$ cat src/rtl/memory_stage.sv
// Memory stage of the RV32 pipeline: M pipeline register, load/store unit
// driving the data-memory req/gnt/rvalid bus, and load/store formatting.
//
// state     | meaning
// ----------+----------------------------------------------------------
// IDLE      | no access in flight; request issued while M holds a mem op
// WAIT_RESP | load granted, waiting for rvalid
// HOLD      | access finished, stage stalled externally; no reissue
// DRAIN     | load was flushed after grant; swallow its late response
module memory_stage (
  input  logic        clk_i,
  input  logic        reset_ni,
  input  logic [31:0] instr_e_i,
  input  logic [31:0] alu_result_e_i,
  input  logic [31:0] write_data_e_i,
  input  logic [31:0] pc_target_e_i,
  input  logic [31:0] pc_plus4_e_i,
  input  logic [31:0] imm_ext_e_i,
  input  logic [31:0] csr_result_e_i,
  input  logic [31:0] csr_data_e_i,
  input  logic [11:0] csr_addr_e_i,
  input  logic [4:0]  rd_e_i,
  input  logic [2:0]  result_src_e_i,
  input  logic [2:0]  funct3_e_i,
  input  logic        valid_e_i,
  input  logic        reg_write_e_i,
  input  logic        csr_we_e_i,
  input  logic        mem_read_e_i,
  input  logic        mem_write_e_i,
  input  logic        stall_m_i,
  input  logic        flush_m_i,
  output logic [31:0] instr_m_o,
  output logic [31:0] alu_result_m_o,
  output logic [31:0] reduced_data_m_o,
  output logic [31:0] pc_target_m_o,
  output logic [31:0] pc_plus4_m_o,
  output logic [31:0] imm_ext_m_o,
  output logic [31:0] csr_result_m_o,
  output logic [31:0] csr_data_m_o,
  output logic [11:0] csr_addr_m_o,
  output logic [4:0]  rd_m_o,
  output logic [2:0]  result_src_m_o,
  output logic        valid_m_o,
  output logic        reg_write_m_o,
  output logic        csr_we_m_o,
  output logic        mem_busy_o,
  output logic        misaligned_m_o,
  output logic        dmem_req_o,
  output logic        dmem_we_o,
  output logic [31:0] dmem_addr_o,
  output logic [3:0]  dmem_be_o,
  output logic [31:0] dmem_wdata_o,
  input  logic        dmem_gnt_i,
  input  logic        dmem_rvalid_i,
  input  logic [31:0] dmem_rdata_i
);

  typedef enum logic [1:0] {IDLE, WAIT_RESP, HOLD, DRAIN} state_t;

  state_t      state;
  logic [31:0] load_buf;
  logic [31:0] write_data_q;
  logic [2:0]  funct3_q;
  logic        valid_q;
  logic        reg_write_q;
  logic        csr_we_q;
  logic        mem_read_q;
  logic        mem_write_q;

  logic [1:0]  byte_off;
  logic        is_half;
  logic        is_word;
  logic        mem_access;
  logic        op;
  logic [3:0]  be_mask;
  logic [31:0] wdata_fmt;
  logic [31:0] load_word;
  logic [7:0]  load_byte;
  logic [15:0] load_half;

  // M pipeline register; flush wins over stall and only kills the controls
  always_ff @(posedge clk_i or negedge reset_ni) begin
    if (!reset_ni) begin
      instr_m_o      <= '0;
      alu_result_m_o <= '0;
      write_data_q   <= '0;
      pc_target_m_o  <= '0;
      pc_plus4_m_o   <= '0;
      imm_ext_m_o    <= '0;
      csr_result_m_o <= '0;
      csr_data_m_o   <= '0;
      csr_addr_m_o   <= '0;
      rd_m_o         <= '0;
      result_src_m_o <= '0;
      funct3_q       <= '0;
      valid_q        <= 1'b0;
      reg_write_q    <= 1'b0;
      csr_we_q       <= 1'b0;
      mem_read_q     <= 1'b0;
      mem_write_q    <= 1'b0;
    end else if (flush_m_i) begin
      valid_q     <= 1'b0;
      reg_write_q <= 1'b0;
      csr_we_q    <= 1'b0;
      mem_read_q  <= 1'b0;
      mem_write_q <= 1'b0;
    end else if (!stall_m_i) begin
      instr_m_o      <= instr_e_i;
      alu_result_m_o <= alu_result_e_i;
      write_data_q   <= write_data_e_i;
      pc_target_m_o  <= pc_target_e_i;
      pc_plus4_m_o   <= pc_plus4_e_i;
      imm_ext_m_o    <= imm_ext_e_i;
      csr_result_m_o <= csr_result_e_i;
      csr_data_m_o   <= csr_data_e_i;
      csr_addr_m_o   <= csr_addr_e_i;
      rd_m_o         <= rd_e_i;
      result_src_m_o <= result_src_e_i;
      funct3_q       <= funct3_e_i;
      valid_q        <= valid_e_i;
      reg_write_q    <= reg_write_e_i;
      csr_we_q       <= csr_we_e_i;
      mem_read_q     <= mem_read_e_i;
      mem_write_q    <= mem_write_e_i;
    end
  end

  // access decode, alignment check and store formatting
  always_comb begin
    byte_off       = alu_result_m_o[1:0];
    is_half        = (funct3_q[1:0] == 2'b01);
    is_word        = (funct3_q[1:0] == 2'b10);
    mem_access     = valid_q & (mem_read_q | mem_write_q);
    misaligned_m_o = mem_access & ((is_half & byte_off[0]) | (is_word & (byte_off != 2'b00)));
    op             = mem_access & ~misaligned_m_o;
    be_mask        = 4'b1111;
    wdata_fmt      = write_data_q;
    case (funct3_q[1:0])
      2'b00: begin
        be_mask   = 4'b0001 << byte_off;
        wdata_fmt = {4{write_data_q[7:0]}};
      end
      2'b01: begin
        be_mask   = 4'b0011 << byte_off;
        wdata_fmt = {2{write_data_q[15:0]}};
      end
      default: ;
    endcase
  end

  // request side is combinational so it stays stable until grant
  always_comb begin
    dmem_req_o   = (state == IDLE) & op;
    dmem_we_o    = dmem_req_o & mem_write_q;
    dmem_addr_o  = {alu_result_m_o[31:2], 2'b00};
    dmem_be_o    = op ? be_mask : 4'b0000;
    dmem_wdata_o = wdata_fmt;
  end

  // load alignment/extension, bypassing the buffer in the response cycle
  always_comb begin
    load_word = (state == WAIT_RESP && dmem_rvalid_i) ? dmem_rdata_i : load_buf;
    case (byte_off)
      2'b00:   load_byte = load_word[7:0];
      2'b01:   load_byte = load_word[15:8];
      2'b10:   load_byte = load_word[23:16];
      default: load_byte = load_word[31:24];
    endcase
    load_half = byte_off[1] ? load_word[31:16] : load_word[15:0];
    case (funct3_q)
      3'b000:  reduced_data_m_o = {{24{load_byte[7]}}, load_byte};
      3'b001:  reduced_data_m_o = {{16{load_half[15]}}, load_half};
      3'b100:  reduced_data_m_o = {24'b0, load_byte};
      3'b101:  reduced_data_m_o = {16'b0, load_half};
      default: reduced_data_m_o = load_word;
    endcase
  end

  // busy never looks at stall_m_i, keeping the hazard loop open
  always_comb begin
    mem_busy_o = ((state == IDLE) & op & ~(dmem_gnt_i & mem_write_q))
               | ((state == WAIT_RESP) & ~dmem_rvalid_i)
               | (state == DRAIN);
    valid_m_o     = valid_q & ~mem_busy_o;
    reg_write_m_o = reg_write_q & ~mem_busy_o & ~misaligned_m_o;
    csr_we_m_o    = csr_we_q & ~mem_busy_o;
  end

  // access sequencer and load buffer
  always_ff @(posedge clk_i or negedge reset_ni) begin
    if (!reset_ni) begin
      state    <= IDLE;
      load_buf <= '0;
    end else begin
      case (state)
        IDLE: begin
          if (op && dmem_gnt_i) begin
            if (mem_write_q) state <= (stall_m_i && !flush_m_i) ? HOLD : IDLE;
            else             state <= flush_m_i ? DRAIN : WAIT_RESP;
          end
        end
        WAIT_RESP: begin
          if (dmem_rvalid_i) begin
            load_buf <= dmem_rdata_i;
            state    <= (stall_m_i && !flush_m_i) ? HOLD : IDLE;
          end else if (flush_m_i) begin
            state <= DRAIN;
          end
        end
        HOLD: begin
          if (!stall_m_i || flush_m_i) state <= IDLE;
        end
        DRAIN: begin
          if (dmem_rvalid_i) state <= IDLE;
        end
        default: state <= IDLE;
      endcase
    end
  end

endmodule

$ cat config.mk
export PLATFORM = asap7
export DESIGN_NAME = memory_stage
export DESIGN_NICKNAME = d
export VERILOG_FILES = /design/src/rtl/memory_stage.sv
export SDC_FILE = /design/constraint.sdc
export NUM_CORES = 1
export LEC_CHECK = 0
export BUFFER_PORTS_ARGS = -buffer_cell BUFx2_ASAP7_75t_R
export CAP_MARGIN = 10
export CORE_UTILIZATION = 25
export CORNER = BC
export CTS_BUF_LIST = BUFx4_ASAP7_75t_R
export CTS_CLUSTER_DIAMETER = 15
export CTS_CLUSTER_SIZE = 14
export DETAILED_ROUTE_END_ITERATION = 16
export SLEW_MARGIN = 20
export SYNTH_ARGS = -nofsm -noshare
export SYNTH_HDL_FRONTEND = slang
export SYNTH_SLANG_ARGS = --single-unit
$ cat constraint.sdc
# times in ps, capacitances in fF
create_clock -name clk_i -period 245 [get_ports clk_i]
set_input_delay 36.75 -clock clk_i [delete_from_list [all_inputs] [get_ports clk_i]]
set_output_delay 36.75 -clock clk_i [all_outputs]
set_load 1 [all_outputs]
$ cat asap7_excerpts/config.mk
# From asap7/config.mk (excerpt)
# The design's config.mk overrides what is set with ?=.
export DONT_USE_CELLS          = *x1p*_ASAP7* *xp*_ASAP7*
export DONT_USE_CELLS          += SDF* ICG*
export IO_PLACER_H             ?= M4
export IO_PLACER_V             ?= M5
export PLACE_DENSITY ?= 0.60
export MIN_ROUTING_LAYER       ?= M2
export MIN_CLK_ROUTING_LAYER   ?= M4
export MAX_ROUTING_LAYER       ?= M7
$ cat asap7_excerpts/tech.lef
# From asap7/lef/asap7_tech_1x_201209.lef (excerpt)
LAYER M2
  TYPE ROUTING ;
  DIRECTION HORIZONTAL ;
  WIDTH 0.018 ;
  PITCH 0.045 0.036 ;
END M2
LAYER M3
  TYPE ROUTING ;
  DIRECTION VERTICAL ;
  PITCH 0.036 ;
  WIDTH 0.018 ;
END M3
LAYER M4
  TYPE ROUTING ;
  DIRECTION HORIZONTAL ;
  PITCH 0.048 ;
  WIDTH 0.024 ;
END M4
LAYER M5
  TYPE ROUTING ;
  DIRECTION VERTICAL ;
  PITCH 0.048 ;
  WIDTH 0.024 ;
END M5
LAYER M6
  TYPE ROUTING ;
  DIRECTION HORIZONTAL ;
  PITCH 0.064 ;
  WIDTH 0.032 ;
END M6
LAYER M7
  TYPE ROUTING ;
  DIRECTION VERTICAL ;
  PITCH 0.064 ;
  WIDTH 0.032 ;
  TYPE ROUTING ;
  DIRECTION VERTICAL ;
END M7
# From asap7/lef/asap7sc7p5t_28_R_1x_220121a.lef (excerpt)
SITE asap7sc7p5t
  CLASS CORE ;
  SIZE 0.054 BY 0.270 ;
END asap7sc7p5t
$ cat asap7_excerpts/setRC.tcl
# From asap7/setRC.tcl (excerpt)
# kohm/um and fF/um, for estimates until the routed wires are extracted.
set_layer_rc -layer M2 -resistance 4.62311E-02 -capacitance 1.84542E-01
set_layer_rc -layer M3 -resistance 3.63251E-02 -capacitance 1.53955E-01
set_layer_rc -layer M4 -resistance 2.03083E-02 -capacitance 1.89434E-01
set_layer_rc -layer M5 -resistance 1.93005E-02 -capacitance 1.71593E-01
set_layer_rc -layer M6 -resistance 1.18619E-02 -capacitance 1.76146E-01
set_layer_rc -layer M7 -resistance 1.25311E-02 -capacitance 1.47030E-01
set_wire_rc -signal -resistance 3.23151E-02 -capacitance 1.73323E-01
set_wire_rc -clock -resistance 5.13971E-02 -capacitance 1.44549E-01
$ cat asap7_excerpts/cells.lib
/* An excerpt, not the whole library; the values are those that the flow read. Cells: for some kinds
   of gate, the type with the most total area after synthesis of the first run. It also covers part
   of the worst setup path after layout of the first run. Some of that path's arcs have their delay
   table, in full. Of an arc's conditions, only those that set its delay on the path are kept.
   Further tables are examples, with their first few index points only. All files have the units and
   conditions of the first. Everything else is left out. */
/* asap7/lib/NLDM/asap7sc7p5t_AO_RVT_FF_nldm_211120.lib.gz */
library (asap7sc7p5t_AO_RVT_FF_nldm_211120) {
  delay_model : table_lookup;
  capacitive_load_unit (1,ff);
  leakage_power_unit : "1pW";
  time_unit : "1ps";
  voltage_unit : "1V";
  nom_temperature : 0;
  nom_voltage : 0.77;
  operating_conditions (PVT_0P77V_0C) {
    process : 1;
    temperature : 0;
    voltage : 0.77;
  }
  lu_table_template (delay_template_7x7_x1) {
    variable_1 : input_net_transition;
    variable_2 : total_output_net_capacitance;
  }
  cell (AO21x1_ASAP7_75t_R) {
    area : 0.08748;
    leakage_power () {
      value : 82.0151;
    }
    pin (Y) {
      direction : output;
      function : "(A1 * A2) + (B)";
      max_capacitance : 46.08;
    }
    pin (A1) {
      direction : input;
      capacitance : 0.620008;
      rise_capacitance : 0.620008;
      fall_capacitance : 0.611597;
    }
    pin (A2) {
      direction : input;
      capacitance : 0.634173;
      rise_capacitance : 0.634173;
      fall_capacitance : 0.634001;
    }
    pin (B) {
      direction : input;
      capacitance : 0.634463;
      rise_capacitance : 0.626818;
      fall_capacitance : 0.634463;
    }
  }
  cell (AO32x2_ASAP7_75t_R) {
    area : 0.13122;
    pin (Y) {
      direction : output;
      function : "(A1 * A2 * A3) + (B1 * B2)";
      max_capacitance : 92.16;
      timing () {
        related_pin : "B2";
        timing_sense : positive_unate;
        timing_type : combinational;
        when : "(A1 * A2 * !A3 * B1)";
        cell_fall (delay_template_7x7_x1) {
          index_1 ("5, 10, 20, 40, 80, 160, 320");
          index_2 ("1.44, 2.88, 5.76, 11.52, 23.04, 46.08, 92.16");
          values ( \
            "25.9787, 28.8798, 33.5221, 41.2724, 55.3202, 82.337, 135.905", \
            "27.4006, 30.3003, 34.9351, 42.7277, 56.782, 83.7782, 137.378", \
            "30.4034, 33.3092, 37.9404, 45.7525, 59.8072, 86.8271, 140.422", \
            "36.8527, 39.8289, 44.495, 52.3405, 66.1216, 93.1366, 146.71", \
            "46.6288, 49.7112, 54.4573, 62.3612, 76.4721, 103.444, 157.003", \
            "60.5378, 63.8859, 69.0284, 77.0469, 91.1717, 118.153, 171.789", \
            "80.025, 83.7838, 89.3824, 97.8952, 112.241, 139.3, 192.865" \
          );
        }
      }
    }
    pin (A1) {
      direction : input;
      capacitance : 0.561922;
      rise_capacitance : 0.557314;
      fall_capacitance : 0.561922;
    }
    pin (A2) {
      direction : input;
      capacitance : 0.469544;
      rise_capacitance : 0.469544;
      fall_capacitance : 0.466521;
    }
    pin (A3) {
      direction : input;
      capacitance : 0.517215;
      rise_capacitance : 0.517215;
      fall_capacitance : 0.513595;
    }
    pin (B1) {
      direction : input;
      capacitance : 0.487359;
      rise_capacitance : 0.487359;
      fall_capacitance : 0.487201;
    }
    pin (B2) {
      direction : input;
      capacitance : 0.443631;
      rise_capacitance : 0.443631;
      fall_capacitance : 0.438858;
    }
  }
}
/* asap7/lib/NLDM/asap7sc7p5t_INVBUF_RVT_FF_nldm_220122.lib.gz */
library (asap7sc7p5t_INVBUF_RVT_FF_nldm_211120) {
  cell (INVx1_ASAP7_75t_R) {
    area : 0.04374;
    leakage_power () {
      value : 32.6162;
    }
    pin (Y) {
      direction : output;
      function : "!A";
      max_capacitance : 46.08;
    }
    pin (A) {
      direction : input;
      capacitance : 0.683716;
      rise_capacitance : 0.683678;
      fall_capacitance : 0.683716;
    }
  }
}
/* asap7/lib/NLDM/asap7sc7p5t_SIMPLE_RVT_FF_nldm_211120.lib.gz */
library (asap7sc7p5t_SIMPLE_RVT_FF_nldm_250407) {
  lu_table_template (delay_template_7x7) {
    variable_1 : input_net_transition;
    variable_2 : total_output_net_capacitance;
  }
  cell (NOR2x1_ASAP7_75t_R) {
    area : 0.08748;
    cell_leakage_power : 45.8729;
    leakage_power () {
      value : 45.8729;
    }
    pin (Y) {
      direction : output;
      function : "(!A * !B)";
      max_capacitance : 46.08;
    }
    pin (A) {
      direction : input;
      capacitance : 1.08944;
      rise_capacitance : 1.05275;
      fall_capacitance : 1.08944;
    }
    pin (B) {
      direction : input;
      capacitance : 1.10419;
      rise_capacitance : 1.10419;
      fall_capacitance : 1.10223;
    }
  }
  cell (OR4x1_ASAP7_75t_R) {
    area : 0.10206;
    pin (Y) {
      direction : output;
      function : "(A) + (B) + (C) + (D)";
      max_capacitance : 46.08;
      timing () {
        related_pin : "C";
        timing_sense : positive_unate;
        timing_type : combinational;
        cell_fall (delay_template_7x7) {
          index_1 ("5, 10, 20, 40, 80, 160, 320");
          index_2 ("0.72, 1.44, 2.88, 5.76, 11.52, 23.04, 46.08");
          values ( \
            "25.011, 27.8934, 32.5978, 40.5182, 54.6336, 81.568, 134.871", \
            "25.9044, 28.7735, 33.4832, 41.4054, 55.5268, 82.4623, 135.765", \
            "27.6714, 30.5369, 35.2469, 43.1719, 57.2928, 84.2386, 137.544", \
            "30.6466, 33.6204, 38.3894, 46.3987, 60.5524, 87.5018, 140.802", \
            "35.292, 38.3431, 43.2666, 51.441, 65.8672, 92.9728, 146.29", \
            "43.4682, 46.7068, 51.8352, 60.2463, 74.8031, 102.075, 155.58", \
            "58.0273, 61.5575, 67.1063, 75.9418, 90.8791, 118.162, 171.656" \
          );
        }
      }
    }
    pin (A) {
      direction : input;
      capacitance : 0.65693;
      rise_capacitance : 0.65693;
      fall_capacitance : 0.65538;
    }
    pin (B) {
      direction : input;
      capacitance : 0.613645;
      rise_capacitance : 0.602144;
      fall_capacitance : 0.613645;
    }
    pin (C) {
      direction : input;
      capacitance : 0.612334;
      rise_capacitance : 0.599666;
      fall_capacitance : 0.612334;
    }
    pin (D) {
      direction : input;
      capacitance : 0.630443;
      rise_capacitance : 0.61667;
      fall_capacitance : 0.630443;
    }
  }
}
/* asap7/lib/NLDM/asap7sc7p5t_SEQ_RVT_FF_nldm_220123.lib */
library (asap7sc7p5t_SEQ_RVT_FF_nldm_220123) {
  power_lut_template (passive_power_template_7x1) {
    variable_1 : input_transition_time;
  }
  cell (DFFASRHQNx1_ASAP7_75t_R) {
    area : 0.37908;
    leakage_power () {
      value : 190.671;
    }
    pin (QN) {
      direction : output;
      function : "IQN";
      max_capacitance : 46.08;
    }
    pin (CLK) {
      direction : input;
      capacitance : 0.503152;
      rise_capacitance : 0.503152;
      fall_capacitance : 0.502958;
      internal_power () {
        when : "(!D * !RESETN * !SETN * !QN)";
        rise_power (passive_power_template_7x1) {
          index_1 ("5, 10");
          values ( \
            "0.3345, 0.32966" \
          );
        }
      }
    }
    pin (D) {
      direction : input;
      capacitance : 0.623429;
      rise_capacitance : 0.623429;
      fall_capacitance : 0.620511;
    }
    pin (RESETN) {
      direction : input;
      capacitance : 0.802909;
      rise_capacitance : 0.802909;
      fall_capacitance : 0.800303;
    }
    pin (SETN) {
      direction : input;
      capacitance : 1.16446;
      rise_capacitance : 1.16211;
      fall_capacitance : 1.16446;
    }
    ff (IQN,IQNN) {
      clear : "!SETN";
      clocked_on : "CLK";
      next_state : "!D";
      preset : "!RESETN";
    }
  }
}
=== The excerpt's cells in the synthesized netlist of the first run ===
{| class="wikitable"
|+ Instances and area
! library cell !! number !! area (um^2)
|-
| DFFASRHQNx1 || 318 || 120.547
|-
| AO21x1 || 334 || 29.218
|-
| NOR2x1 || 303 || 26.506
|-
| INVx1 || 303 || 13.253
|-
| OR4x1 || 3 || 0.306
|-
| types not in the excerpt (39) || 348 || 34.059
|-
| total || 1609 || 223.890
|}

=== Slew, load and delay along the final worst setup path of the first run ===
Extracted parasitics: loads include the wires, and delays are computed at the effective capacitance, not at the whole load.

* Path kind: register to output
* Clock arrival at the launching flip-flop: 76.0 ps

{| class="wikitable"
|+ Arcs
! library cell !! timing arc !! edges !! input wire delay (ps) !! input transition (ps) !! load (fF) !! cell delay (ps)
|-
| DFFASRHQNx1 || CLK to QN || rise to rise || 0.0 || 21.1 || 1.59 || 45.5
|-
| BUFx3 || A to Y || rise to rise || 0.1 || 19.3 || 3.17 || 17.5
|-
| NAND2x2 || B to Y || rise to fall || 0.3 || 10.1 || 4.21 || 9.4
|-
| OR4x1 || C to Y || fall to fall || 0.5 || 13.9 || 1.32 || 28.9
|-
| AND5x2 || D to Y || fall to fall || 0.2 || 13.1 || 3.32 || 25.1
|-
| AO32x2 || B2 to Y || fall to fall || 0.5 || 13.2 || 4.82 || 34.0
|-
| AO221x2 || C to Y || fall to fall || 0.5 || 20.2 || 1.38 || 28.8
|-
| BUFx3 || A to Y || fall to fall || 0.3 || 10.1 || 1.26 || 13.6
|}

* Arrival: 281.4 ps
* Required time: 208.2 ps
* Slack: -73.1 ps

==> results.sh, run 1 <==
export IMPL_syn_area_per_cell_um2=0.139
export IMPL_worstPathRequired_ps=208
export IMPL_yosys_warnings=1
export IMPL_synth_seq_cells=318
export IMPL_drive_gt1_share_pct=56.1
export IMPL_grt_usage_pct=8.45
export IMPL_cts_sinks=318
export IMPL_finClkSkew_ps=4.37
export IMPL_synth_cell_types=44
export IMPL_worst_slew_pin_slew_ps=145
export IMPL_whs_ps=8.54
export IMPL_grt_max_degree=64
export IMPL_leakage_nw=189
export IMPL_worstSetupEndpoint="reduced_data_m_o[15]"
export IMPL_via_per_inst=5.92
export IMPL_antenna_cells=0
export IMPL_min_path_type="input port to flop"
export IMPL_status="complete, but fails checks"
export IMPL_cts_buffers=26
export IMPL_gpl_final_weighted_congestion=0.599
export IMPL_hpwl_um=5430
export IMPL_dp_cells=2805
export IMPL_reg2reg_to="state[0]"
export IMPL_fin_area_um2=390
export IMPL_critPathLaunch="state[1]"
export IMPL_finalSetupTns_ps=-3382
export IMPL_finalSetupViolCount=67
export IMPL_r2r_start="alu_result_m_o[1]"
export IMPL_grt_pass1_wl_um=11000
export IMPL_fp_row_count=110
export IMPL_wl_per_cell_um=2.04
export IMPL_peakVddDrop_mv=4.10
export IMPL_io_pins=673
export IMPL_ys_flop_type="DFFASRHQNx1"
export IMPL_cts_tree="done"
export IMPL_initial_core_util_pct=25.2
export IMPL_drc=0
export IMPL_drv_cap=0
export IMPL_finalNonFillerCells=4076
export IMPL_port_buffers=670
export IMPL_core_area_um2=887
export IMPL_clk_latency_ps=77
export IMPL_hold_viol=0
export IMPL_clockRootBuffer="BUFx4"
export IMPL_dieArea_um2=1020
export IMPL_synthCells=1609
export IMPL_startpoint_type="flop"
export IMPL_die_w_um=31.9
export IMPL_grt_pass1_vias=19129
export IMPL_first_pass_iters=4
export IMPL_drtIter0Drc=567
export IMPL_syn_area_um2=224
export IMPL_finalNetCount=4122
export IMPL_dpl_cell_area_um2=291
export IMPL_rrSetupSlack_ps=10
export IMPL_vias=24142
export IMPL_async_flop_share_pct=100
export IMPL_crit_type="flop to output pin"
export IMPL_ant_nets=0
export IMPL_fin_crit_ps=318
export IMPL_grt_remaining_overflow=0
export IMPL_die_y_um=31.9
export IMPL_cp_end_kind="output pin"
export IMPL_htreeDepth=1
export IMPL_max_slew_margin_pct=54.8
export IMPL_clockBufferDepth=3
export IMPL_failed_checks="negative setup slack"
export IMPL_drt_wl_total_um=8320
export IMPL_rsz0062_at_grt="yes"
export IMPL_syn2layout_area_growth_pct=74.3
export IMPL_period_share_pct=130
export IMPL_arrival_ps=281
export IMPL_fmax_mhz=3140
export IMPL_setup_ws_ps=-73.1
export IMPL_power_density_nw_per_um2=14900
export IMPL_path_clk_slew_ps=22
export IMPL_worstPathMaxFanout=5
export IMPL_yosysSeqAreaShare_pct=53.8
export IMPL_ff2ff_path_depth=10
export IMPL_finalMaxSlewViolations=0
==> power by group <==
part / switching [mW] / internal, mW / total, mW / leakage, nW
Combinational: 1.14 / 1.54 / 2.69 / 150
Clock: 0.618 / 0.267 / 0.885 / 2.10
Sequential: 0.244 / 1.99 / 2.23 / 36.7
Total: 2.00 / 3.80 / 5.80 / 189
==> worst min path at each step <==
stage	from	to	slack (ps)	depth (start not counted)
4_1_cts	csr_data_e_i[16]	csr_data_m_o[16]	-39	2
3_5_place_dp	reset_ni	csr_addr_m_o[3]	44	1
2_1_floorplan	reset_ni	alu_result_m_o[0]	20	0
6_report	alu_result_e_i[1]	alu_result_m_o[1]	9	5
5_1_grt	alu_result_e_i[1]	alu_result_m_o[1]	-0.3	5
3_3_place_gp	reset_ni	csr_addr_m_o[3]	42	1
==> cell usage after synthesis, types with 2 or more instances <==
master / number / share of area, %
XOR2x2: 2 / 0.14
NAND2x1: 35 / 1.4
OR3x2: 3 / 0.14
BUFx6f: 4 / 0.26
INVx1: 303 / 5.9
AND5x1: 2 / 0.10
AO21x1: 334 / 13
AO221x1: 9 / 0.59
OR2x2: 7 / 0.27
OA21x2: 22 / 1.0
INVx2: 2 / 0.052
AO211x2: 2 / 0.21
AND2x2: 22 / 0.86
BUFx3: 4 / 0.16
AND3x1: 21 / 0.82
OA211x2: 24 / 1.3
OR4x1: 3 / 0.14
DFFASRHQNx1: 318 / 54
OAI21x1: 10 / 0.52
AOI221x1: 6 / 0.55
AOI21x1: 8 / 0.42
BUFx2: 120 / 3.9
OR3x4: 3 / 0.18
NAND2x2: 2 / 0.13
AO221x2: 3 / 0.21
NOR2x1: 303 / 12
AOI211x1: 6 / 0.47
BUFx4f: 6 / 0.31
OR3x1: 9 / 0.35
AO32x1: 2 / 0.10
==> repair_timing <==
item | CTS | global route
hold buffers | 576 | 623
resized for setup | 123 | 40
pin swaps | 41 | 21
setup endpoints to repair | 67 | 67
hold endpoints to repair | 410 | 315
gates cloned | 6 | 2
setup buffers | 28 | 12
==> registers in the layout, summed over array words and instances (netlist names), 2 cells and up <==
name            flops
alu_result_m_o     32
csr_addr_m_o       12
csr_data_m_o       32
csr_result_m_o     32
funct3_q            3
imm_ext_m_o        32
instr_m_o          32
load_buf           32
pc_plus4_m_o       32
pc_target_m_o      32
rd_m_o              5
result_src_m_o      3
state               2
write_data_q       32
==> final cells by class <==
| cell class | instances | area (µm²) |
|---|---|---|
| timing repair buffer | 1979 | 150 |
| inverter | 306 | 13.6 |
| clock inverter | 1 | 0.0729 |
| multi-input combinational | 849 | 80.9 |
| tie | 320 | 14.0 |
| sequential | 318 | 121 |
| tap | 276 | 8.05 |
| clock buffer | 27 | 2.76 |
| fill | 3953 | 497 |
==> per-layer routing <==
| metal | routed length [µm] | vias up | global-route usage (%) |
|---|---|---|---|
| M7 | 3 | - | 0 |
| M6 | 0 | 2 | 0 |
| M5 | 432 | 4 | 3.26 |
| M4 | 1230 | 414 | 4.61 |
| M3 | 3920 | 2083 | 15.7 |
| M2 | 2720 | 12627 | 18.3 |
| M1 | - | 9012 | - |
==> stage by stage <==
stage | worst slack [ps] | util [%] | total power, mW
after global placement | -5.18 | 32.8 | 4.15
final | -73.1 | 44.0 | 5.80
after detailed placement | -6.72 | 32.8 | 4.15
after CTS | -79.1 | 38.7 | 5.44
after floorplan | 15.8 | - | 3.44
after global routing | -87.7 | 44.0 | 6.00
==> kinds of logic (layout without fill, tap and decap cells) <==
logic type             Yosys count  in the layout  synth area share [%]
buffers and inverters          441           2313                  10.8
flip-flops                     318            318                  53.8
AND/OR/NAND/NOR                416            416                  16.5
other                            2            320                0.0391
AO/OA/AOI/OAI                  430            431                  18.7
XOR/XNOR                         2              2                 0.143
==> placed cells by master (no fill, tap or decap), types with 10 or more instances in the layout <==
cell         count
AO21x1         326
NAND2x2         14
NOR2x1         302
AND3x1          20
DFFASRHQNx1    318
INVx1          301
OAI21x1         10
BUFx2         1803
NAND2x1         23
AND2x2          16
BUFx3          128
BUFx6f          39
OA211x2         24
BUFx4           28
OA21x2          22
TIEHIx1        318
==> critical path, stage by stage, from the launching register on <==
cell and delay, ps:
DFFASRHQNx1 46, BUFx3 18, NAND2x2 9, OR4x1 29, AND5x2 25, AO32x2 34, AO221x2 29, BUFx3 14
Power figures use the tool's default switching activity.
==> run 2, diff against run 1 <==
--- a/config.mk
+++ b/config.mk
@@ -6,7 +6,7 @@
 export NUM_CORES = 1
 export LEC_CHECK = 0
 export BUFFER_PORTS_ARGS = -buffer_cell BUFx2_ASAP7_75t_R
-export CAP_MARGIN = 10
+export CAP_MARGIN = 25
 export CORE_UTILIZATION = 25
 export CORNER = BC
 export CTS_BUF_LIST = BUFx4_ASAP7_75t_R
==> constraint.sdc (replaced) <==
# times in ps, capacitances in fF
create_clock -name clk_i -period 320 [get_ports clk_i]
set_input_delay 48 -clock clk_i [delete_from_list [all_inputs] [get_ports clk_i]]
set_output_delay 48 -clock clk_i [all_outputs]
set_load 1 [all_outputs]
==> run 2 against run 1 <==
  * Global-route usage hardly changed
  * Worst hold slack worse by 1.6 ps
  * Utilization is 3.1 points lower
  * Total power is 27% lower
  * Sequential power is 23% lower
  * Register-to-register slack better by 110 ps
  * Worst setup slack better by 57 ps
  * The flow still finishes with violations (negative setup slack)
  * Critical path depth stayed put
  * Flip-flop and latch count stayed put
  * Critical endpoint is now reduced_data_m_o[1]
  * Count of clock-buffer cells in the layout stayed put
  * Routed wire length is 7.9% lower
  * Clock skew is 1.4 ps higher
==> results.sh, run 2 (synthesis results as in run 1) <==
export IMPL_hold_path_cell_count=4
export IMPL_cts_tree="done"
export IMPL_drtIter0Drc=460
export IMPL_grt_usage_pct=8.42
export IMPL_gpl_final_weighted_congestion=0.594
export IMPL_cp_end_kind="output pin"
export IMPL_fp_row_count=110
export IMPL_ant_nets=0
export IMPL_p_int_mw=2.77
export IMPL_min_path_type="input port to flop"
export IMPL_crit_type="flop to output pin"
export IMPL_worstPathRequired_ps=272
export IMPL_dieArea_um2=1020
export IMPL_clockRootBuffer="BUFx4"
export IMPL_peakVddDrop_mv=2.70
export IMPL_failed_checks="negative setup slack"
export IMPL_core_area_um2=887
export IMPL_max_slew_margin_pct=67.7
export IMPL_worst_slew_pin_slew_ps=103
export IMPL_layout_common_cells="1531 x BUFx2, 327 x AO21x1, 318 x DFFASRHQNx1, 318 x TIEHIx1, 303 x INVx1"
export IMPL_finalNetCount=3782
export IMPL_ff2ff_path_depth=6
export IMPL_fmax_mhz=2980
export IMPL_via_per_inst=5.93
export IMPL_cts_buffers=26
export IMPL_grt_max_degree=74
export IMPL_finClkSkew_ps=5.74
export IMPL_htreeDepth=1
export IMPL_hpwl_um=5380
export IMPL_p_clk_share_pct=16.0
export IMPL_total_power_mw=4.23
export IMPL_period_share_pct=105
export IMPL_clk_latency_ps=78
export IMPL_rsz0062_at_grt="yes"
export IMPL_arrival_ps=288
export IMPL_fillers=4228
export IMPL_final_common_cell="BUFx2"
export IMPL_grt_pass1_vias=19330
export IMPL_drv_cap=0
export IMPL_seq_power_share_pct=40.3
export IMPL_die_w_um=31.9
export IMPL_initial_core_util_pct=25.2
export IMPL_finalSetupTns_ps=-284
export IMPL_post_place_ws_ps=22.0
export IMPL_switchingPower_mw=1.46
export IMPL_worstPathMaxFanout=18
export IMPL_drt_wl_total_um=7660
export IMPL_wl_per_cell_um=2.05
export IMPL_fin_crit_ps=336
export IMPL_syn2layout_area_growth_pct=61.9
export IMPL_grt_remaining_overflow=0
export IMPL_vias=22172
export IMPL_io_pins=673
export IMPL_setup_ws_ps=-15.9
export IMPL_finalMaxSlewViolations=0
export IMPL_startpoint_type="flop"
export IMPL_cts_sinks=318
export IMPL_hold_viol=0
export IMPL_drive_gt1_share_pct=51.4
export IMPL_first_pass_iters=4
export IMPL_power_frac_comb_pct=43.7
export IMPL_power_density_nw_per_um2=11700
export IMPL_clockBufferDepth=3
export IMPL_leakage_nw=170
export IMPL_path_clk_slew_ps=23
export IMPL_status="complete, but fails checks"
export IMPL_port_buffers=670
export IMPL_antenna_cells=0
export IMPL_finalSetupViolCount=30
export IMPL_die_y_um=31.9
export IMPL_drc=0
export IMPL_switching_share_pct=34.6
export IMPL_grt_pass1_wl_um=10900
run 2: worst max-delay path: stages, from the launching register on:
cell	delay, ps
DFFASRHQNx1	60
INVx2	15
BUFx6f	20
AND2x2	26
OA211x2	30
OAI21x1	9
AND4x1	27
BUFx2	16
run 2: cell type report:
cell class              count  area [µm²]  area share [%]
repair inverters            1       0.102          0.0282
clock buffers              27        2.76           0.760
clock inverters             1      0.0729          0.0201
tie cells                 320        14.0            3.86
flip-flops and latches    318         121            33.3
inverters                 306        13.5            3.72
multi-input cells         852        80.3            22.2
repair buffers           1635         123            34.0
well taps                 276        8.05            2.22
run 2: metal layers:
metal	vias to the layer above	track usage (%)	wire length, µm
M1	8336	-	-
M2	11592	17.6	2550
M3	1833	15.7	3470
M4	407	5.22	1200
M5	4	3.22	437
M6	0	0	0
M7	-	0	0
run 2: power by group through the flow:
stage               combinational (mW)  clock (mW)  sequential [mW]
floorplan                        0.927           0             1.71
detailed placement                1.42           0             1.74
finish                            1.85       0.676             1.71
global route                      1.93       0.737             1.72
global placement                  1.42           0             1.74
CTS                               1.69       0.697             1.70
run 2: final timing paths:
| kind | from | slack (ps) | endpoint |
|---|---|---|---|
| max in group asynchronous | reset_ni | 226 | alu_result_m_o[1] |
| hold reg to reg | load_buf[11] | 46 | load_buf[11] |
| min in group asynchronous | reset_ni | 15 | csr_addr_m_o[10] |
| hold / removal | funct3_e_i[2] | 7 | funct3_q[2] |
| setup / recovery | alu_result_m_o[1] | -16 | reduced_data_m_o[1] |
| setup reg to reg | funct3_q[0] | 125 | state[0] |
run 2: per-stage QoR:
stage	hold WS (ps)	cells	instance area (µm²)	util (%)
detailed placement	45.8	2783	289	32.6
finish	6.97	3736	362	40.9
floorplan	31.1	1927	238	-
global route	-0.0706	3736	362	40.9
global placement	45.4	2783	289	32.6
CTS	-27.2	3405	337	38.0
run 2: what timing repair did:
action	CTS	global route
cloned	4	2
endpoints found under the hold margin	372	129
setup buffers	22	3
pin swaps	25	11
gates resized for setup	46	24
hold buffers	569	324
endpoints found under the setup margin	52	46
==> run 3, diff against run 2 <==
--- a/config.mk
+++ b/config.mk
@@ -9,7 +9,7 @@
 export CAP_MARGIN = 25
 export CORE_UTILIZATION = 25
 export CORNER = BC
-export CTS_BUF_LIST = BUFx4_ASAP7_75t_R
+export CTS_BUF_LIST = BUFx16f_ASAP7_75t_R
 export CTS_CLUSTER_DIAMETER = 15
 export CTS_CLUSTER_SIZE = 14
 export DETAILED_ROUTE_END_ITERATION = 16
==> run 3 against run 2 <==
  * The flow now finishes without violations
  * Critical path type unchanged
  * Critical path depth unchanged
  * Critical endpoint is now reduced_data_m_o[6]
  * Largest power group is now registers
  * Final area down 8.9%
  * Die area unchanged
  * Sequential power about the same
  * First-iteration DRC count down 28%
==> results.sh, run 3 (synthesis results as in run 1) <==
export IMPL_initial_core_util_pct=25.2
export IMPL_max_stage_delay_ps=54
export IMPL_power_density_nw_per_um2=14000
export IMPL_wl_m2_um=2530
export IMPL_cts_buffers=26
export IMPL_crit_chain="BUFx6f -> BUFx6f -> OR3x4 -> AO33x2 -> NAND3x1 -> OA211x2 -> BUFx2"
export IMPL_gpl_final_weighted_congestion=0.594
export IMPL_syn2layout_area_growth_pct=47.4
export IMPL_cp_common_cell="BUFx6f"
export IMPL_finalMaxSlewViolations=0
export IMPL_finalNetCount=3280
export IMPL_htreeDepth=1
export IMPL_dpl_cell_area_um2=289
export IMPL_critPathSlowestCell="DFFASRHQNx1"
export IMPL_wl_m3_um=3130
export IMPL_grt_remaining_overflow=0
export IMPL_fin_crit_ps=314
export IMPL_die_w_um=31.9
export IMPL_layout_common_cells="1066 x BUFx2, 332 x AO21x1, 318 x DFFASRHQNx1, 318 x TIEHIx1, 303 x INVx1"
export IMPL_die_y_um=31.9
export IMPL_startpoint_type="flop"
export IMPL_fin_area_um2=330
export IMPL_hold_viol=0
export IMPL_final_common_cell="BUFx2"
export IMPL_status="finished clean"
export IMPL_leakage_nw=152
export IMPL_hpwl_um=5380
export IMPL_grt_pass1_vias=18294
export IMPL_finClkSkew_ps=5.74
export IMPL_path_clk_slew_ps=10
export IMPL_drive_gt1_share_pct=42.9
export IMPL_fillers=4266
export IMPL_antenna_cells=0
export IMPL_fp_row_count=110
export IMPL_min_path_type="input port to flop"
export IMPL_ant_nets=0
export IMPL_via_per_inst=6.11
export IMPL_vias=19770
export IMPL_cp_end_kind="output pin"
export IMPL_grt_pass1_wl_um=10600
export IMPL_fmax_mhz=3180
export IMPL_whs_ps=7.07
export IMPL_period_share_pct=98.3
export IMPL_cts_sinks=318
export IMPL_worstPathMaxFanout=6
export IMPL_clockRootBuffer="BUFx16f"
export IMPL_fin_util_pct=37.2
export IMPL_m4_length_um=1070
export IMPL_grt_usage_pct=8.14
export IMPL_dieArea_um2=1020
export IMPL_port_buffers=670
export IMPL_drtIter0Drc=329
export IMPL_cp_top_family="compound AO/OA/AOI/OAI gates"
export IMPL_io_pins=673
export IMPL_wl_per_cell_um=2.21
export IMPL_finalSetupTns_ps=0
export IMPL_drc=0
export IMPL_worst_slew_pin_slew_ps=165
export IMPL_finalSetupViolCount=0
export IMPL_rsz0062_at_grt="yes"
export IMPL_crit_buf_inv=3
export IMPL_crit_type="flop to output pin"
export IMPL_drt_wl_total_um=7160
export IMPL_first_pass_iters=4
export IMPL_cts_tree="done"
export IMPL_multi_input_area_um2=79.9
export IMPL_clk_latency_ps=60
export IMPL_core_area_um2=887
export IMPL_peakVddDrop_mv=7.13
export IMPL_max_slew_margin_pct=48.3
export IMPL_seq_area_um2=121
export IMPL_drv_cap=0
export IMPL_worstPathRequired_ps=272
export IMPL_clockBufferDepth=3
export IMPL_arrival_ps=266
export IMPL_grt_max_degree=77
-- run 3: cell types whose count changed in the layout (fill, tap and decap cells not counted), moves of 2 or more --
cell and change:
AO21x1 +5, AO21x2 -5, BUFx16f +25, BUFx2 -465, BUFx3 -28, BUFx4 -27, BUFx6f -3, INVx5 -2
-- run 3: final timing paths --
check,start,end,slack [ps],cells past startpoint
setup / recovery,state[0],reduced_data_m_o[6],6,7
hold / removal,csr_result_e_i[6],csr_result_m_o[6],7,3
setup reg to reg,alu_result_m_o[1],state[0],115,6
hold reg to reg,load_buf[11],load_buf[11],46,2
max in group asynchronous,reset_ni,pc_target_m_o[1],200,4
min in group asynchronous,reset_ni,csr_addr_m_o[10],11,3
-- run 3: metal layers --
metal  part of all wire (%)  GRT usage (%)
M2                       35           17.7
M3                       44           15.1
M4                       15           4.66
M5                      6.0           2.87
M6                        0              0
M7                        0              0
-- run 3: metrics by stage --
stage / setup WS [ps] / instances / total power, mW
floorplan: 79.6 / 1927 / 2.63
global placement: 22.2 / 2783 / 3.16
detailed placement: 22.0 / 2783 / 3.16
CTS: 0.201 / 3214 / 4.63
global route: -4.44 / 3234 / 4.78
finish: 5.52 / 3234 / 4.62
-- run 3: where the power goes --
part	switching, mW	internal (mW)
sequential	0.180	1.54
clock	0.567	0.771
combinational	0.738	0.831
-- run 3: area by class of cell --
class                   count  share of cell area [%]
clock inverters             1                  0.0221
tie cells                 320                    4.24
clock buffers              27                    2.62
inverters                 306                    4.08
flip-flops and latches    318                    36.5
repair inverters            1                  0.0177
well taps                 276                    2.44
multi-input cells         850                    24.2
repair buffers           1135                    25.9
-- run 3: timing repair --
item                       CTS  global route
setup buffers               13             1
hold endpoints to repair   315            23
pin swaps                    7             9
gates resized for setup     14            11
hold buffers               387            19
gates cloned                 3             0
setup endpoints to repair   36            14
-- run 3: worst register-to-register path: cells and delay by family (launching register included) --
kind | cells | stage delay (ps)
AND/OR/NAND/NOR | 4 | 94
buffers and inverters | 2 | 41
flip-flops | 1 | 57
